## src/rtl/pipe_stage_buf.sv

```systemverilog
// Pipeline stage register with valid/ready handshake, one-entry skid buffer and exception merge.
// Optional forwarding tap enabled by defining PIPE_FWD_EN (requires DW >= 64).
module pipe_stage_buf #(
  parameter int DW    = 64,
  parameter int EXC_W = 5
) (
  input  logic             clk,
  input  logic             reset,
  input  logic             Req,
  input  logic             in_valid,
  output logic             in_ready,
  input  logic [DW-1:0]    in_data,
  input  logic [EXC_W-1:0] in_exc,
  input  logic [EXC_W-1:0] stage_exc,
  input  logic             in_delay,
  input  logic [31:0]      in_pc,
  input  logic             in_regwrite,
  input  logic [4:0]       in_a3,
  input  logic [1:0]       in_wdsel,
  output logic             out_valid,
  input  logic             out_ready,
  output logic [DW-1:0]    out_data,
  output logic [EXC_W-1:0] out_exc,
  output logic             out_delay,
  output logic [31:0]      out_pc,
  output logic             out_regwrite,
  output logic [4:0]       out_a3,
  output logic [1:0]       out_wdsel,
  output logic             fwd_valid,
  output logic [4:0]       fwd_a3,
  output logic [31:0]      fwd_data
);

  typedef struct packed {
    logic [DW-1:0]    data;
    logic [EXC_W-1:0] exc;
    logic             delay;
    logic [31:0]      pc;
    logic             regwrite;
    logic [4:0]       a3;
    logic [1:0]       wdsel;
  } entry_t;

  entry_t main_q, main_d, skid_q, skid_d, in_entry;
  logic   main_valid_q, main_valid_d, skid_valid_q, skid_valid_d;
  logic   accept, drain;

  assign in_ready = ~skid_valid_q;
  assign accept   = in_valid & in_ready;
  assign drain    = main_valid_q & out_ready;

  // The upstream exception is older than anything raised here, so it wins.
  always_comb begin
    in_entry.data     = in_data;
    in_entry.exc      = (in_exc != '0) ? in_exc : stage_exc;
    in_entry.delay    = in_delay;
    in_entry.pc       = in_pc;
    in_entry.regwrite = in_regwrite;
    in_entry.a3       = in_a3;
    in_entry.wdsel    = in_wdsel;
  end

  always_comb begin
    main_d       = main_q;
    main_valid_d = main_valid_q;
    skid_d       = skid_q;
    skid_valid_d = skid_valid_q;
    if (Req) begin
      main_d       = '0;
      main_valid_d = 1'b0;
      skid_d       = '0;
      skid_valid_d = 1'b0;
    end else if (!main_valid_q || drain) begin
      skid_d       = '0;
      skid_valid_d = 1'b0;
      if (skid_valid_q) begin
        main_d       = skid_q;
        main_valid_d = 1'b1;
        if (accept) begin
          skid_d       = in_entry;
          skid_valid_d = 1'b1;
        end
      end else if (accept) begin
        main_d       = in_entry;
        main_valid_d = 1'b1;
      end else begin
        main_d       = '0;
        main_valid_d = 1'b0;
      end
    end else if (accept) begin
      skid_d       = in_entry;
      skid_valid_d = 1'b1;
    end
  end

  always_ff @(posedge clk) begin
    if (reset) begin
      main_q       <= '0;
      main_valid_q <= 1'b0;
      skid_q       <= '0;
      skid_valid_q <= 1'b0;
    end else begin
      main_q       <= main_d;
      main_valid_q <= main_valid_d;
      skid_q       <= skid_d;
      skid_valid_q <= skid_valid_d;
    end
  end

  assign out_valid    = main_valid_q;
  assign out_data     = main_q.data;
  assign out_exc      = main_q.exc;
  assign out_delay    = main_q.delay;
  assign out_pc       = main_q.pc;
  assign out_a3       = main_q.a3;
  assign out_wdsel    = main_q.wdsel;
  assign out_regwrite = main_valid_q & main_q.regwrite & (main_q.exc == '0);

`ifdef PIPE_FWD_EN
  always_comb begin
    fwd_data = '0;
    case (main_q.wdsel)
      2'b01:   fwd_data = main_q.data[31:0];
      2'b11:   fwd_data = main_q.data[63:32];
      default: fwd_data = '0;
    endcase
  end
  assign fwd_valid = out_regwrite;
  assign fwd_a3    = main_q.a3;
`else
  assign fwd_valid = 1'b0;
  assign fwd_a3    = '0;
  assign fwd_data  = '0;
`endif

endmodule

```

## config.mk

```make
export PLATFORM = asap7
export DESIGN_NAME = pipe_stage_buf
export DESIGN_NICKNAME = d
export VERILOG_FILES = /design/src/rtl/pipe_stage_buf.sv
export SDC_FILE = /design/constraint.sdc
export NUM_CORES = 1
export LEC_CHECK = 0
export ABC_AREA = 1
export BUFFER_PORTS_ARGS = -buffer_cell BUFx2_ASAP7_75t_R
export CORE_AREA = 0.5 0.5 19.5 19.7
export CORNER = WC
export DETAILED_ROUTE_END_ITERATION = 12
export DIE_AREA = 0 0 20 20.2
export PLACE_DENSITY = 0.68
export SETUP_SLACK_MARGIN = 5.0
export SLEW_MARGIN = 25
export SYNTH_ARGS = -nofsm -noshare
export SYNTH_HDL_FRONTEND = slang
export SYNTH_SLANG_ARGS = --single-unit
```

## constraint.sdc

```tcl
# times in ps, capacitances in fF
create_clock -name clk -period 410 [get_ports clk]
set_clock_uncertainty 5 [all_clocks]
set_input_delay 20.5 -clock clk [delete_from_list [all_inputs] [get_ports clk]]
set_output_delay 20.5 -clock clk [all_outputs]
set_load 0.5 [all_outputs]
```

# After elaboration in Yosys (flattened, before gate mapping)
# Index checks and enable logic that the tools add are counted.
# Widths: inputs -> output; s select.
word_totals:
  reg_bits: 222
  latch_bits: 0
  mem_bits_rw: 0
  romBits: 0
  input_bits: 120
  output_inout_bits: 150
  wordCells: 38
  n_memories: 0
op_classes:
  n_addsub: 0
  mul: 0
  div_mod_pow: 0
  magnitude_cmp: 0
  n_eq_ne: 0
  n_shift: 0
  n_mux: 11
  n_bitwise: 5
  reduce_logical: 6
op_table:
  columns: ["op", "n"]
  rows:
  - ["$mux 110", 5]
  - ["$logic_not 5->1", 1]
  - ["$mux 1", 5]
  - ["$mux 5", 1]
  - ["$reduce_bool 5->1", 1]
  - ["$and 1x1->1", 4]
  - ["$reduce_bool 2->1", 1]
  - ["$reduce_or 2->1", 1]
  - ["$logic_not 1->1", 1]
  - ["$logic_or 1x1->1", 1]
  - ["$not 1->1", 1]

# Longest topological paths before layout
# Gate-level depths: netlist (run 1).
logic_depth:
  word_depth: 5
  depth_mapped: 6

# Worst setup path before layout (run 1)
# Ideal clock, no wire load.
synth_path:
  kind: "reg2reg"
  start: "register skid_valid_q"
  end: "register skid_q[106] (netlist name)"
  setup_ps: 28.2
  arrival_ps: 289.5
  setup_slack_ps: 87.3
  path_stages_with_launch: 7
  n_path_buf: 3
  path_cell_list: "DFFHQNx1 -> BUFx6f -> NAND2x2 -> BUFx3 -> BUFx3 -> AO21x1 -> AND2x2"
synth_via:
  elab_chain_cells: 5
  word_cells_on_any_way: 6
  cone_classes: "3 x mux; 2 x bitwise; 1 x reduce/logical"
synth_lines:
  columns: ["item", "line", "text"]
  rows:
  - ["start, declared", "45", "logic main_valid_q, main_valid_d, skid_valid_q, skid_valid_d;"]
  - ["start signal, assigned", "106", "skid_valid_q <= skid_valid_d;"]
  - ["$not 1->1", "48", "assign in_ready = ~skid_valid_q;"]
  - ["$and 1x1->1", "49", "assign accept = in_valid & in_ready;"]
  - ["$mux 110", "79", "if (accept) begin"]
  - ["$mux 110", "76", "if (skid_valid_q) begin"]
  - ["$mux 110", "73", "end else if (!main_valid_q || drain) begin"]
  - ["end signal, assigned", "105", "skid_q <= skid_d;"]
  - ["end, declared", "44", "entry_t main_q, main_d, skid_q, skid_d, in_entry;"]
# Parallel ways exist; a longest one is shown, timed or not.
# A chain may end at the register's enable or synchronous reset.

# Final worst setup path (run 1)
layout_path:
  start: "register skid_valid_q"
  end: "register skid_q[67] (netlist name)"
# Same word-level chain as after synthesis.

==> results.yml, run 1 <==
floorplan:
  std_cell_rows: 70
  core_area_sq_um: 358.2
  top_level_ports: 270
  initial_core_util_pct: 44.57
  dieArea_sq_um: 404.0
  fp.dieH_microns: 20.20
  fp.dieW_microns: 20
clock_tree:
  cts_max_path_buffers: 3
  clkTransAtPathRegs_ps: 23
  root_buffer: "BUFx4"
  cts_tree: "done"
  cts_inserted_buffers: 28
  clk_latency_ps: 144
  ctsHtreeMaxLevel: 1
  clock_sinks: 222
drt:
  dr.pass1.iters: 4
  routed_wl_microns: 3672
  wl_m3_microns: 1811
  wl_m2_microns: 1378
  postRouteAntennaNets: 0
  vias_per_cell: 6.404
  wl_per_cell_microns: 1.792
  route.detailed.drc: 0
  wl_m4_microns: 352
  drtIter0Drc: 237
  dr_total_vias: 13120
final_layout:
  layout-drive-gt1-share_pct: 54.79
  seq_area_sq_um: 64.76
  multi_input_comb_area_sq_um: 64.84
  nets: 2010
  fin_area_sq_um: 205.0
  syn_to_final_growth_pct: 28.41
  antenna_cells: 0
  fillers: 1790
global_route:
  grt_start_max_net_pins: 64
  grt-ovfl-total: 0
  grtUsageTotal_pct: 10.30
  grt_pass1_wl_microns: 5629
  grt_pass1_vias: 12050
synthesis:
  ys_seq_area_share_pct: 40.54
  yosysTopAreaCellShare_pct: 40.54
  ys_warn_count: 1
  syn_area_sq_um: 159.7
  syn_inst: 1398
  synthTopCellsByArea: "DFFHQNx1 (41%), OA21x2 (13%), BUFx2 (11%)"
  syn_avg_cell_area_sq_um: 0.1142
  synth_area_leader_cell: "DFFHQNx1"
  yosys_register_bits: 222
  ys_types: 24
placement:
  place_area_sq_um: 166.5
  dp_hpwl_microns: 2148
  finalWeightedCongestion: 0.5377
  pre_cts_ws_ps: 25.80
  io_buffers: 231
setup_path:
  worst-path-max-fanout: 63
  setup.worst_path.class: "register to register"
  cp_slowest_cell: "DFFHQNx3"
  cp-start-kind: "register"
  path_buf_inv: 2
  path_delay_family: "flip-flops"
  max_stage_delay_ps: 119
  cp_data_arrival_time_ps: 540
  required_ps: 524
  cp-end-kind: "register"
  path_cells: "BUFx8 > AND3x1 > BUFx2 > AO21x1 > AND2x2"
sta:
  max_freq_ghz: 2.348
  drv_slew: 0
  rsz0062_at_grt: "yes"
  relSlewSlack_pct: 39.70
  fin_crit_ps: 425.9
  worst_slack_ps: -15.86
  hold_viol: 0
  setup_viol: 20
  tightest_slew_ps: 193.0
  fin_crit_sh_pct: 103.9
  whs_ps: 7.295
pwr:
  p_per_area_mw_per_mm2: 5460
  peakVddDrop_v: 0.001961
  power.leakage_nw: 2840
  power.total_mw: 1.119
run_status:
  violations: "setup timing"
  outcome: "finished, violations left"
run:
  maxCapViolCount: 0
min_path:
  hold_path_class: "input port to register"
[tightest hold or removal path: cells and delay by family]
family | cells | cell delay (ps)
buf+inv | 3 | 76
compound gates | 1 | 26
simple gates | 2 | 52
[synth_stat cells]
master    instances
AND3x1          120
OAI21x1           6
OA21x2          210
NOR3x1            3
BUFx3            20
BUFx2           240
AO31x2            2
NOR2x1            4
AO21x1          182
AND4x1            2
BUFx4f            2
TIELOx1           1
AOI21x1          10
DFFHQNx1        222
AO32x1           21
NOR2x2            2
NAND2x1          17
AND2x2           87
AOI211x1          6
INVx1           228
OR3x1             6
INVx3             3
NAND2x2           1
BUFx6f            3
[per-layer routing]
metal,share of wire (%),vias to the layer above,track usage (%)
M7,0,-,0
M6,0,0,0
M5,3.5,0,2.357
M4,9.6,191,2.284
M3,49,822,21.87
M2,38,6828,23.39
M1,-,5280,-
[power breakdown]
part / total (mW) / internal (mW) / switching (mW)
clock network: 0.422 / 0.239 / 0.182
registers: 0.522 / 0.518 / 0.00310
logic: 0.176 / 0.105 / 0.0689
[through the flow]
step | util, % | TNS, ps | std cells
finish | 57.23 | -197.2 | 2049
floorplan | - | 0 | 1435
CTS | 55.18 | 0 | 1956
global placement | 46.48 | 0 | 1578
detailed placement | 46.48 | 0 | 1578
global route | 57.23 | -615.3 | 2049
[registers in the layout, summed over array words and instances, names as in the netlist]
signal,flops
skid_q,110
out_exc,5
out_wdsel,2
out_pc,32
out_data,64
out_delay,1
main_q,1
out_a3,5
out_valid,1
skid_valid_q,1
[layout by cell type, fill, tap and decap left out, types with 2 or more instances in the layout]
cell / instances
BUFx5: 3
NOR3x1: 3
NOR2x1: 4
INVx1: 227
NAND2x1: 17
BUFx4f: 13
AO32x1: 21
AO31x2: 2
AO21x1: 182
AOI21x1: 10
BUFx4: 5
INVx5: 2
BUFx8: 28
OAI21x1: 6
DFFHQNx1: 221
AND4x1: 2
BUFx3: 10
OR3x1: 6
BUFx10: 2
AND3x1: 120
OA21x2: 210
BUFx6f: 13
AOI211x1: 6
AND2x2: 86
NOR2x2: 2
TIELOx1: 38
BUFx2: 662
[what timing repair did]
item | 4_1_cts | 5_1_grt
endpoints found under the hold margin | 220 | 72
setup buffers | 1 | 2
hold buffers | 328 | 90
cloned | 0 | 1
gates resized for setup | 4 | 12
endpoints found under the setup margin | 2 | 32
[kinds of logic (layout without fill, tap and decap cells)]
family / Yosys count / in the layout / synth area share, %
compound gates: 437 / 437 / 27.05
buf+inv: 496 / 970 / 18.86
simple gates: 242 / 242 / 13.52
other cells: 1 / 38 / 0.02739
flops: 222 / 222 / 40.54
[layout make-up]
type	count	area share [%]
timing repair buffer	690	25.56
clock inverter	1	0.05689
inverter	231	5.006
clock buffer	48	3.364
sequential	222	31.59
tap	140	1.991
tie	38	0.8107
multi-input combinational	679	31.62
[final timing paths]
| path | start | end | slack, ps | cells past startpoint |
|---|---|---|---|---|
| setup / recovery | skid_valid_q | skid_q[67] | -16 | 5 |
| hold / removal | in_data[27] | skid_q[73] | 7 | 6 |
| setup reg to reg | skid_valid_q | skid_q[67] | -16 | 5 |
| hold reg to reg | out_a3[2] | out_a3[2] | 83 | 1 |
(Power assumes the default switching activity.)
==> run 2, diff against run 1 <==
--- a/config.mk
+++ b/config.mk
@@ -7,10 +7,11 @@
 export LEC_CHECK = 0
 export ABC_AREA = 1
 export BUFFER_PORTS_ARGS = -buffer_cell BUFx2_ASAP7_75t_R
-export CORE_AREA = 0.5 0.5 19.5 19.7
+export CORE_AREA = 0.5 0.5 16.6 23.1
 export CORNER = WC
+export CTS_CLUSTER_SIZE = 25
 export DETAILED_ROUTE_END_ITERATION = 12
-export DIE_AREA = 0 0 20 20.2
+export DIE_AREA = 0 0 17.1 23.6
 export PLACE_DENSITY = 0.68
 export SETUP_SLACK_MARGIN = 5.0
 export SLEW_MARGIN = 25
==> constraint.sdc (replaced) <==
# times in ps, capacitances in fF
create_clock -name clk -period 520 [get_ports clk]
set_clock_uncertainty 5 [all_clocks]
set_input_delay 26 -clock clk [delete_from_list [all_inputs] [get_ports clk]]
set_output_delay 26 -clock clk [all_outputs]
set_load 0.5 [all_outputs]
==> results.yml, run 2 (same netlist as run 1, synthesis figures left out) <==
run_status:
  outcome: "complete, no violations"
drt:
  dr_total_vias: 12050
  postRouteAntennaNets: 0
  wl_per_cell_microns: 1.875
  wl_m3_microns: 1774
  routed_wl_microns: 3477
  dr.pass1.iters: 4
  wl_m2_microns: 1338
  vias_per_cell: 6.497
  route.detailed.drc: 0
  wl_m4_microns: 265
  drtIter0Drc: 127
clock_tree:
  clock_sinks: 222
  ctsHtreeMaxLevel: 1
  cts_inserted_buffers: 14
  cts_tree: "done"
  clk_latency_ps: 117
  postCtsSetupBuffers: 0
  cts_max_path_buffers: 3
  clkTransAtPathRegs_ps: 24
  root_buffer: "BUFx8"
sta:
  drv_slew: 0
  max_freq_ghz: 2.282
  rsz0062_at_grt: "no"
  relSlewSlack_pct: 39.24
  hold_viol: 0
  setup_viol: 0
  tightest_slew_ps: 194.4
  fin_tns_setup_ps: 0
  fin_crit_ps: 438.3
  fin_crit_sh_pct: 84.28
global_route:
  grtUsageTotal_pct: 10.19
  grt_start_max_net_pins: 80
  grt_pass1_vias: 11680
  grt-ovfl-total: 0
  grt_pass1_wl_microns: 5550
setup_path:
  path_cells: "BUFx2 > BUFx2"
  critPathMostFrequentCell: "BUFx2"
  critPathLaunch: "skid_valid_q"
  crit_end: "in_ready"
  cp-end-kind: "output port"
  required_ps: 489
  cp_data_arrival_time_ps: 407
  max_stage_delay_ps: 130
  rrSetupSlack_ps: 99
  r2r-start: "out_valid"
  cp_slowest_cell: "DFFHQNx3"
  path_buf_inv: 2
  reg2regPathDepth: 8
  r2r-end: "skid_q[43]"
  path_delay_family: "buffers and inverters"
  cp-start-kind: "register"
  setup.worst_path.class: "register to output port"
  crit_cells: 2
  worst-path-max-fanout: 29
pwr:
  peakVddDrop_v: 0.003562
  power.leakage_nw: 2541
  power.total_mw: 0.8455
  p_per_area_mw_per_mm2: 4468
final_layout:
  largest-register: "skid_q"
  final_common_cell: "BUFx2"
  syn_to_final_growth_pct: 18.53
  layout-drive-gt1-share_pct: 48.87
  antenna_cells: 0
  layout.cells.most_common_list: "BUFx2 (480), INVx1 (227), DFFHQNx1 (221)"
  nets: 1801
  fin_area_sq_um: 189.2
  largest_register_ffs: 110
floorplan:
  top_level_ports: 270
  fp.dieH_microns: 23.60
  core_area_sq_um: 359.4
  std_cell_rows: 83
  initial_core_util_pct: 44.42
  fp.dieW_microns: 17.10
  dieArea_sq_um: 403.6
placement:
  dp_hpwl_microns: 2138
  finalWeightedCongestion: 0.5337
  place_area_sq_um: 166.0
  io_buffers: 231
min_path:
  hold_path_class: "input port to register"
run:
  maxCapViolCount: 0
## run 2: cell types whose count changed in the layout (fill, tap and decap cells not counted), sizes merged
| cell | before | now |
|---|---|---|
| BUF | 738 | 517 |
| CKINVDC | 0 | 1 |
| INV | 232 | 231 |
## run 2: area by class of cell
| class | count | area, sq um |
|---|---|---|
| sequential | 222 | 64.76 |
| inverter | 231 | 10.26 |
| fill | 1817 | 170.2 |
| tap | 166 | 4.841 |
| clock inverter | 1 | 0.3499 |
| tie | 38 | 1.662 |
| timing repair buffer | 495 | 36.99 |
| multi-input combinational | 679 | 64.78 |
| clock buffer | 22 | 5.599 |
## run 2: worst reg2reg max path, stage by stage, from the launching register on
cell and delay (ps):
DFFHQNx1 94, NOR2x2 37, INVx5 53, BUFx6f 66, NOR2x2 43, OAI21x1 25
BUFx2 34, AOI21x1 17, BUFx2 35
## run 2: worst min path at each step
| stage | from | to | slack (ps) | depth (start not counted) |
|---|---|---|---|---|
| finish | in_exc[1] | out_exc[1] | 5 | 5 |
| global route | in_exc[1] | out_exc[1] | 1 | 5 |
| floorplan | in_exc[1] | out_exc[1] | 33 | 2 |
| CTS | in_a3[2] | skid_q[4] | 0.09 | 5 |
| detailed placement | in_exc[2] | skid_q[43] | 70 | 3 |
| global placement | in_exc[2] | skid_q[43] | 70 | 3 |
## run 2: repair_timing
action	4_1_cts	5_1_grt
hold endpoints to repair	221	1
endpoints found under the setup margin	0	0
gates resized for setup	0	0
hold buffers	237	1
## run 2: routing by layer
metal  GRT usage [%]  part of all wire (%)  vias up
M1                 -                     -     4850
M2             22.08                    38     6416
M3             22.60                    51      652
M4             2.254                   7.6      127
M5             2.173                   2.8        0
M6                 0                     0        0
M7                 0                     0        -
## run 2: power by group
part / switching, mW / total [mW] / internal [mW]
logic: 0.0491 / 0.119 / 0.0681
clock network: 0.138 / 0.315 / 0.176
registers: 0.00244 / 0.412 / 0.409
## run 2: per-stage QoR
step | std cells | utilization [%] | setup slack [ps] | hold slack (ps)
after floorplan | 1435 | - | 197.3 | 32.75
after global placement | 1593 | 46.16 | 82.09 | 69.56
after detailed placement | 1593 | 46.17 | 108.9 | 69.91
after CTS | 1853 | 52.63 | 76.35 | 0.08911
after global routing | 1854 | 52.66 | 65.86 | 1.147
final | 1854 | 52.66 | 81.75 | 4.503
==> run 3, diff against run 2 <==
==> constraint.sdc (replaced) <==
# times in ps, capacitances in fF
create_clock -name clk -period 445 [get_ports clk]
set_clock_uncertainty 5 [all_clocks]
set_input_delay 22.25 -clock clk [delete_from_list [all_inputs] [get_ports clk]]
set_output_delay 22.25 -clock clk [all_outputs]
set_load 0.5 [all_outputs]
==> results.yml, run 3 (same netlist as run 1, synthesis figures left out) <==
final_layout:
  largest_register_ffs: 110
  fillers: 1843
  layout.cells.most_common_list: "BUFx2 (485), INVx1 (228), DFFHQNx1 (221)"
  nets: 1817
  seq_area_sq_um: 64.76
  layout-drive-gt1-share_pct: 49.33
  multi_input_comb_area_sq_um: 64.78
  antenna_cells: 0
  final_common_cell: "BUFx2"
  largest-register: "skid_q"
  syn_to_final_growth_pct: 19.85
floorplan:
  core_area_sq_um: 359.4
  fp.dieH_microns: 23.60
  fp.dieW_microns: 17.10
  dieArea_sq_um: 403.6
  initial_core_util_pct: 44.42
  top_level_ports: 270
  std_cell_rows: 83
drt:
  drtIter0Drc: 168
  postRouteAntennaNets: 0
  route.detailed.drc: 0
  dr.pass1.iters: 4
  vias_per_cell: 6.438
  wl_per_cell_microns: 1.863
  routed_wl_microns: 3485
  dr_total_vias: 12050
sta:
  rsz0062_at_grt: "no"
  fin_tns_setup_ps: 0
  relSlewSlack_pct: 40.58
  setup_viol: 0
  max_freq_ghz: 2.384
  fin_crit_sh_pct: 94.25
  drv_slew: 0
  fin_crit_ps: 419.4
  tightest_slew_ps: 190.1
  hold_viol: 0
min_path:
  hold_start: "in_pc[13]"
  min_to: "skid_q[21]"
  hold_path_class: "input port to register"
  min_delay_path_depth: 5
pwr:
  peakVddDrop_v: 0.005117
  power.leakage_nw: 2598
  power.total_mw: 1.033
  p_per_area_mw_per_mm2: 5397
clock_tree:
  root_buffer: "BUFx8"
  clk_latency_ps: 117
  clkTransAtPathRegs_ps: 26
  cts_inserted_buffers: 14
  ctsHtreeMaxLevel: 1
  cts_tree: "done"
  cts_max_path_buffers: 3
  clock_sinks: 222
global_route:
  grtUsageTotal_pct: 10.23
  grt_pass1_wl_microns: 5554
  grt_pass1_vias: 11780
  grt-ovfl-total: 0
  grt_start_max_net_pins: 73
placement:
  dp_hpwl_microns: 2200
  finalWeightedCongestion: 0.5473
  io_buffers: 231
run_status:
  outcome: "complete, no violations"
setup_path:
  max_stage_delay_ps: 93
  setup.worst_path.class: "register to register"
  path_cells: "NOR2x2 > INVx5 > BUFx5 > NOR2x2 > OAI21x1 > BUFx2 > AOI21x1 > BUFx2"
  r2r-end: "skid_q[42]"
  cp-start-kind: "register"
  cp-end-kind: "register"
  cp_data_arrival_time_ps: 511
  reg2regPathDepth: 8
  required_ps: 537
  r2r-start: "out_valid"
  critPathLaunch: "out_valid"
  rrSetupSlack_ps: 26
  worst-path-max-fanout: 27
  cp_slowest_cell: "DFFHQNx1"
run:
  maxCapViolCount: 0
[run 3: per-stage QoR]
| step | setup WS, ps | instances | hold slack (ps) | area (sq um) | utilization, % |
|---|---|---|---|---|---|
| floorplan | 122.3 | 1435 | 29.00 | 161.3 | - |
| global placement | 51.73 | 1602 | 66.29 | 166.9 | 46.43 |
| detailed placement | 51.21 | 1602 | 66.89 | 166.9 | 46.43 |
| CTS | 26.56 | 1871 | 3.697 | 191.4 | 53.24 |
| global route | 5.425 | 1871 | 1.047 | 191.4 | 53.24 |
| finish | 25.60 | 1871 | 7.597 | 191.4 | 53.24 |
[run 3: worst max-delay path by stage]
stage,endpoint,depth (start not counted)
2_1_floorplan,skid_q[106],6
3_3_place_gp,skid_q[66],4
3_5_place_dp,skid_q[66],4
4_1_cts,skid_q[42],8
5_1_grt,skid_q[42],8
6_report,skid_q[42],8
[run 3: critical path, delay by kind of cell, from the launching register on]
kind                   cells  cell delay (ps)
buffers and inverters      4              178
DFF                        1               93
and+or+nand+nor            2               78
AOI/OAI and AO/OA          2               39
[run 3: layout make-up]
cell class	count	area share, %
tie cells	38	0.8686
repair buffers	511	20.09
flip-flops and latches	222	33.84
multi-input cells	679	33.85
clock inverters	3	0.1600
well taps	166	2.530
inverters	231	5.356
clock buffers	21	3.299
[run 3: timing repair]
action / in CTS / in global routing
gates resized for setup: 0 / 0
hold buffers: 245 / 0
setup endpoints to repair: 0 / 0
setup buffers: 0 / 0
endpoints found under the hold margin: 220 / 0
[run 3: per-layer routing]
| metal | vias up | global-route usage [%] | routed length, microns |
|---|---|---|---|
| M1 | 4883 | - | - |
| M2 | 6355 | 21.55 | 1287 |
| M3 | 677 | 22.90 | 1793 |
| M4 | 130 | 2.426 | 291 |
| M5 | 0 | 2.410 | 113 |
| M6 | 0 | 0 | 0 |
| M7 | - | 0 | 0 |
[run 3: report_power, final]
part	switching, mW	internal [mW]	total, mW	leakage (nW)
registers	0.00288	0.477	0.481	570
logic	0.0575	0.0807	0.140	1890
clock network	0.171	0.241	0.412	143
total	0.231	0.799	1.03	2600
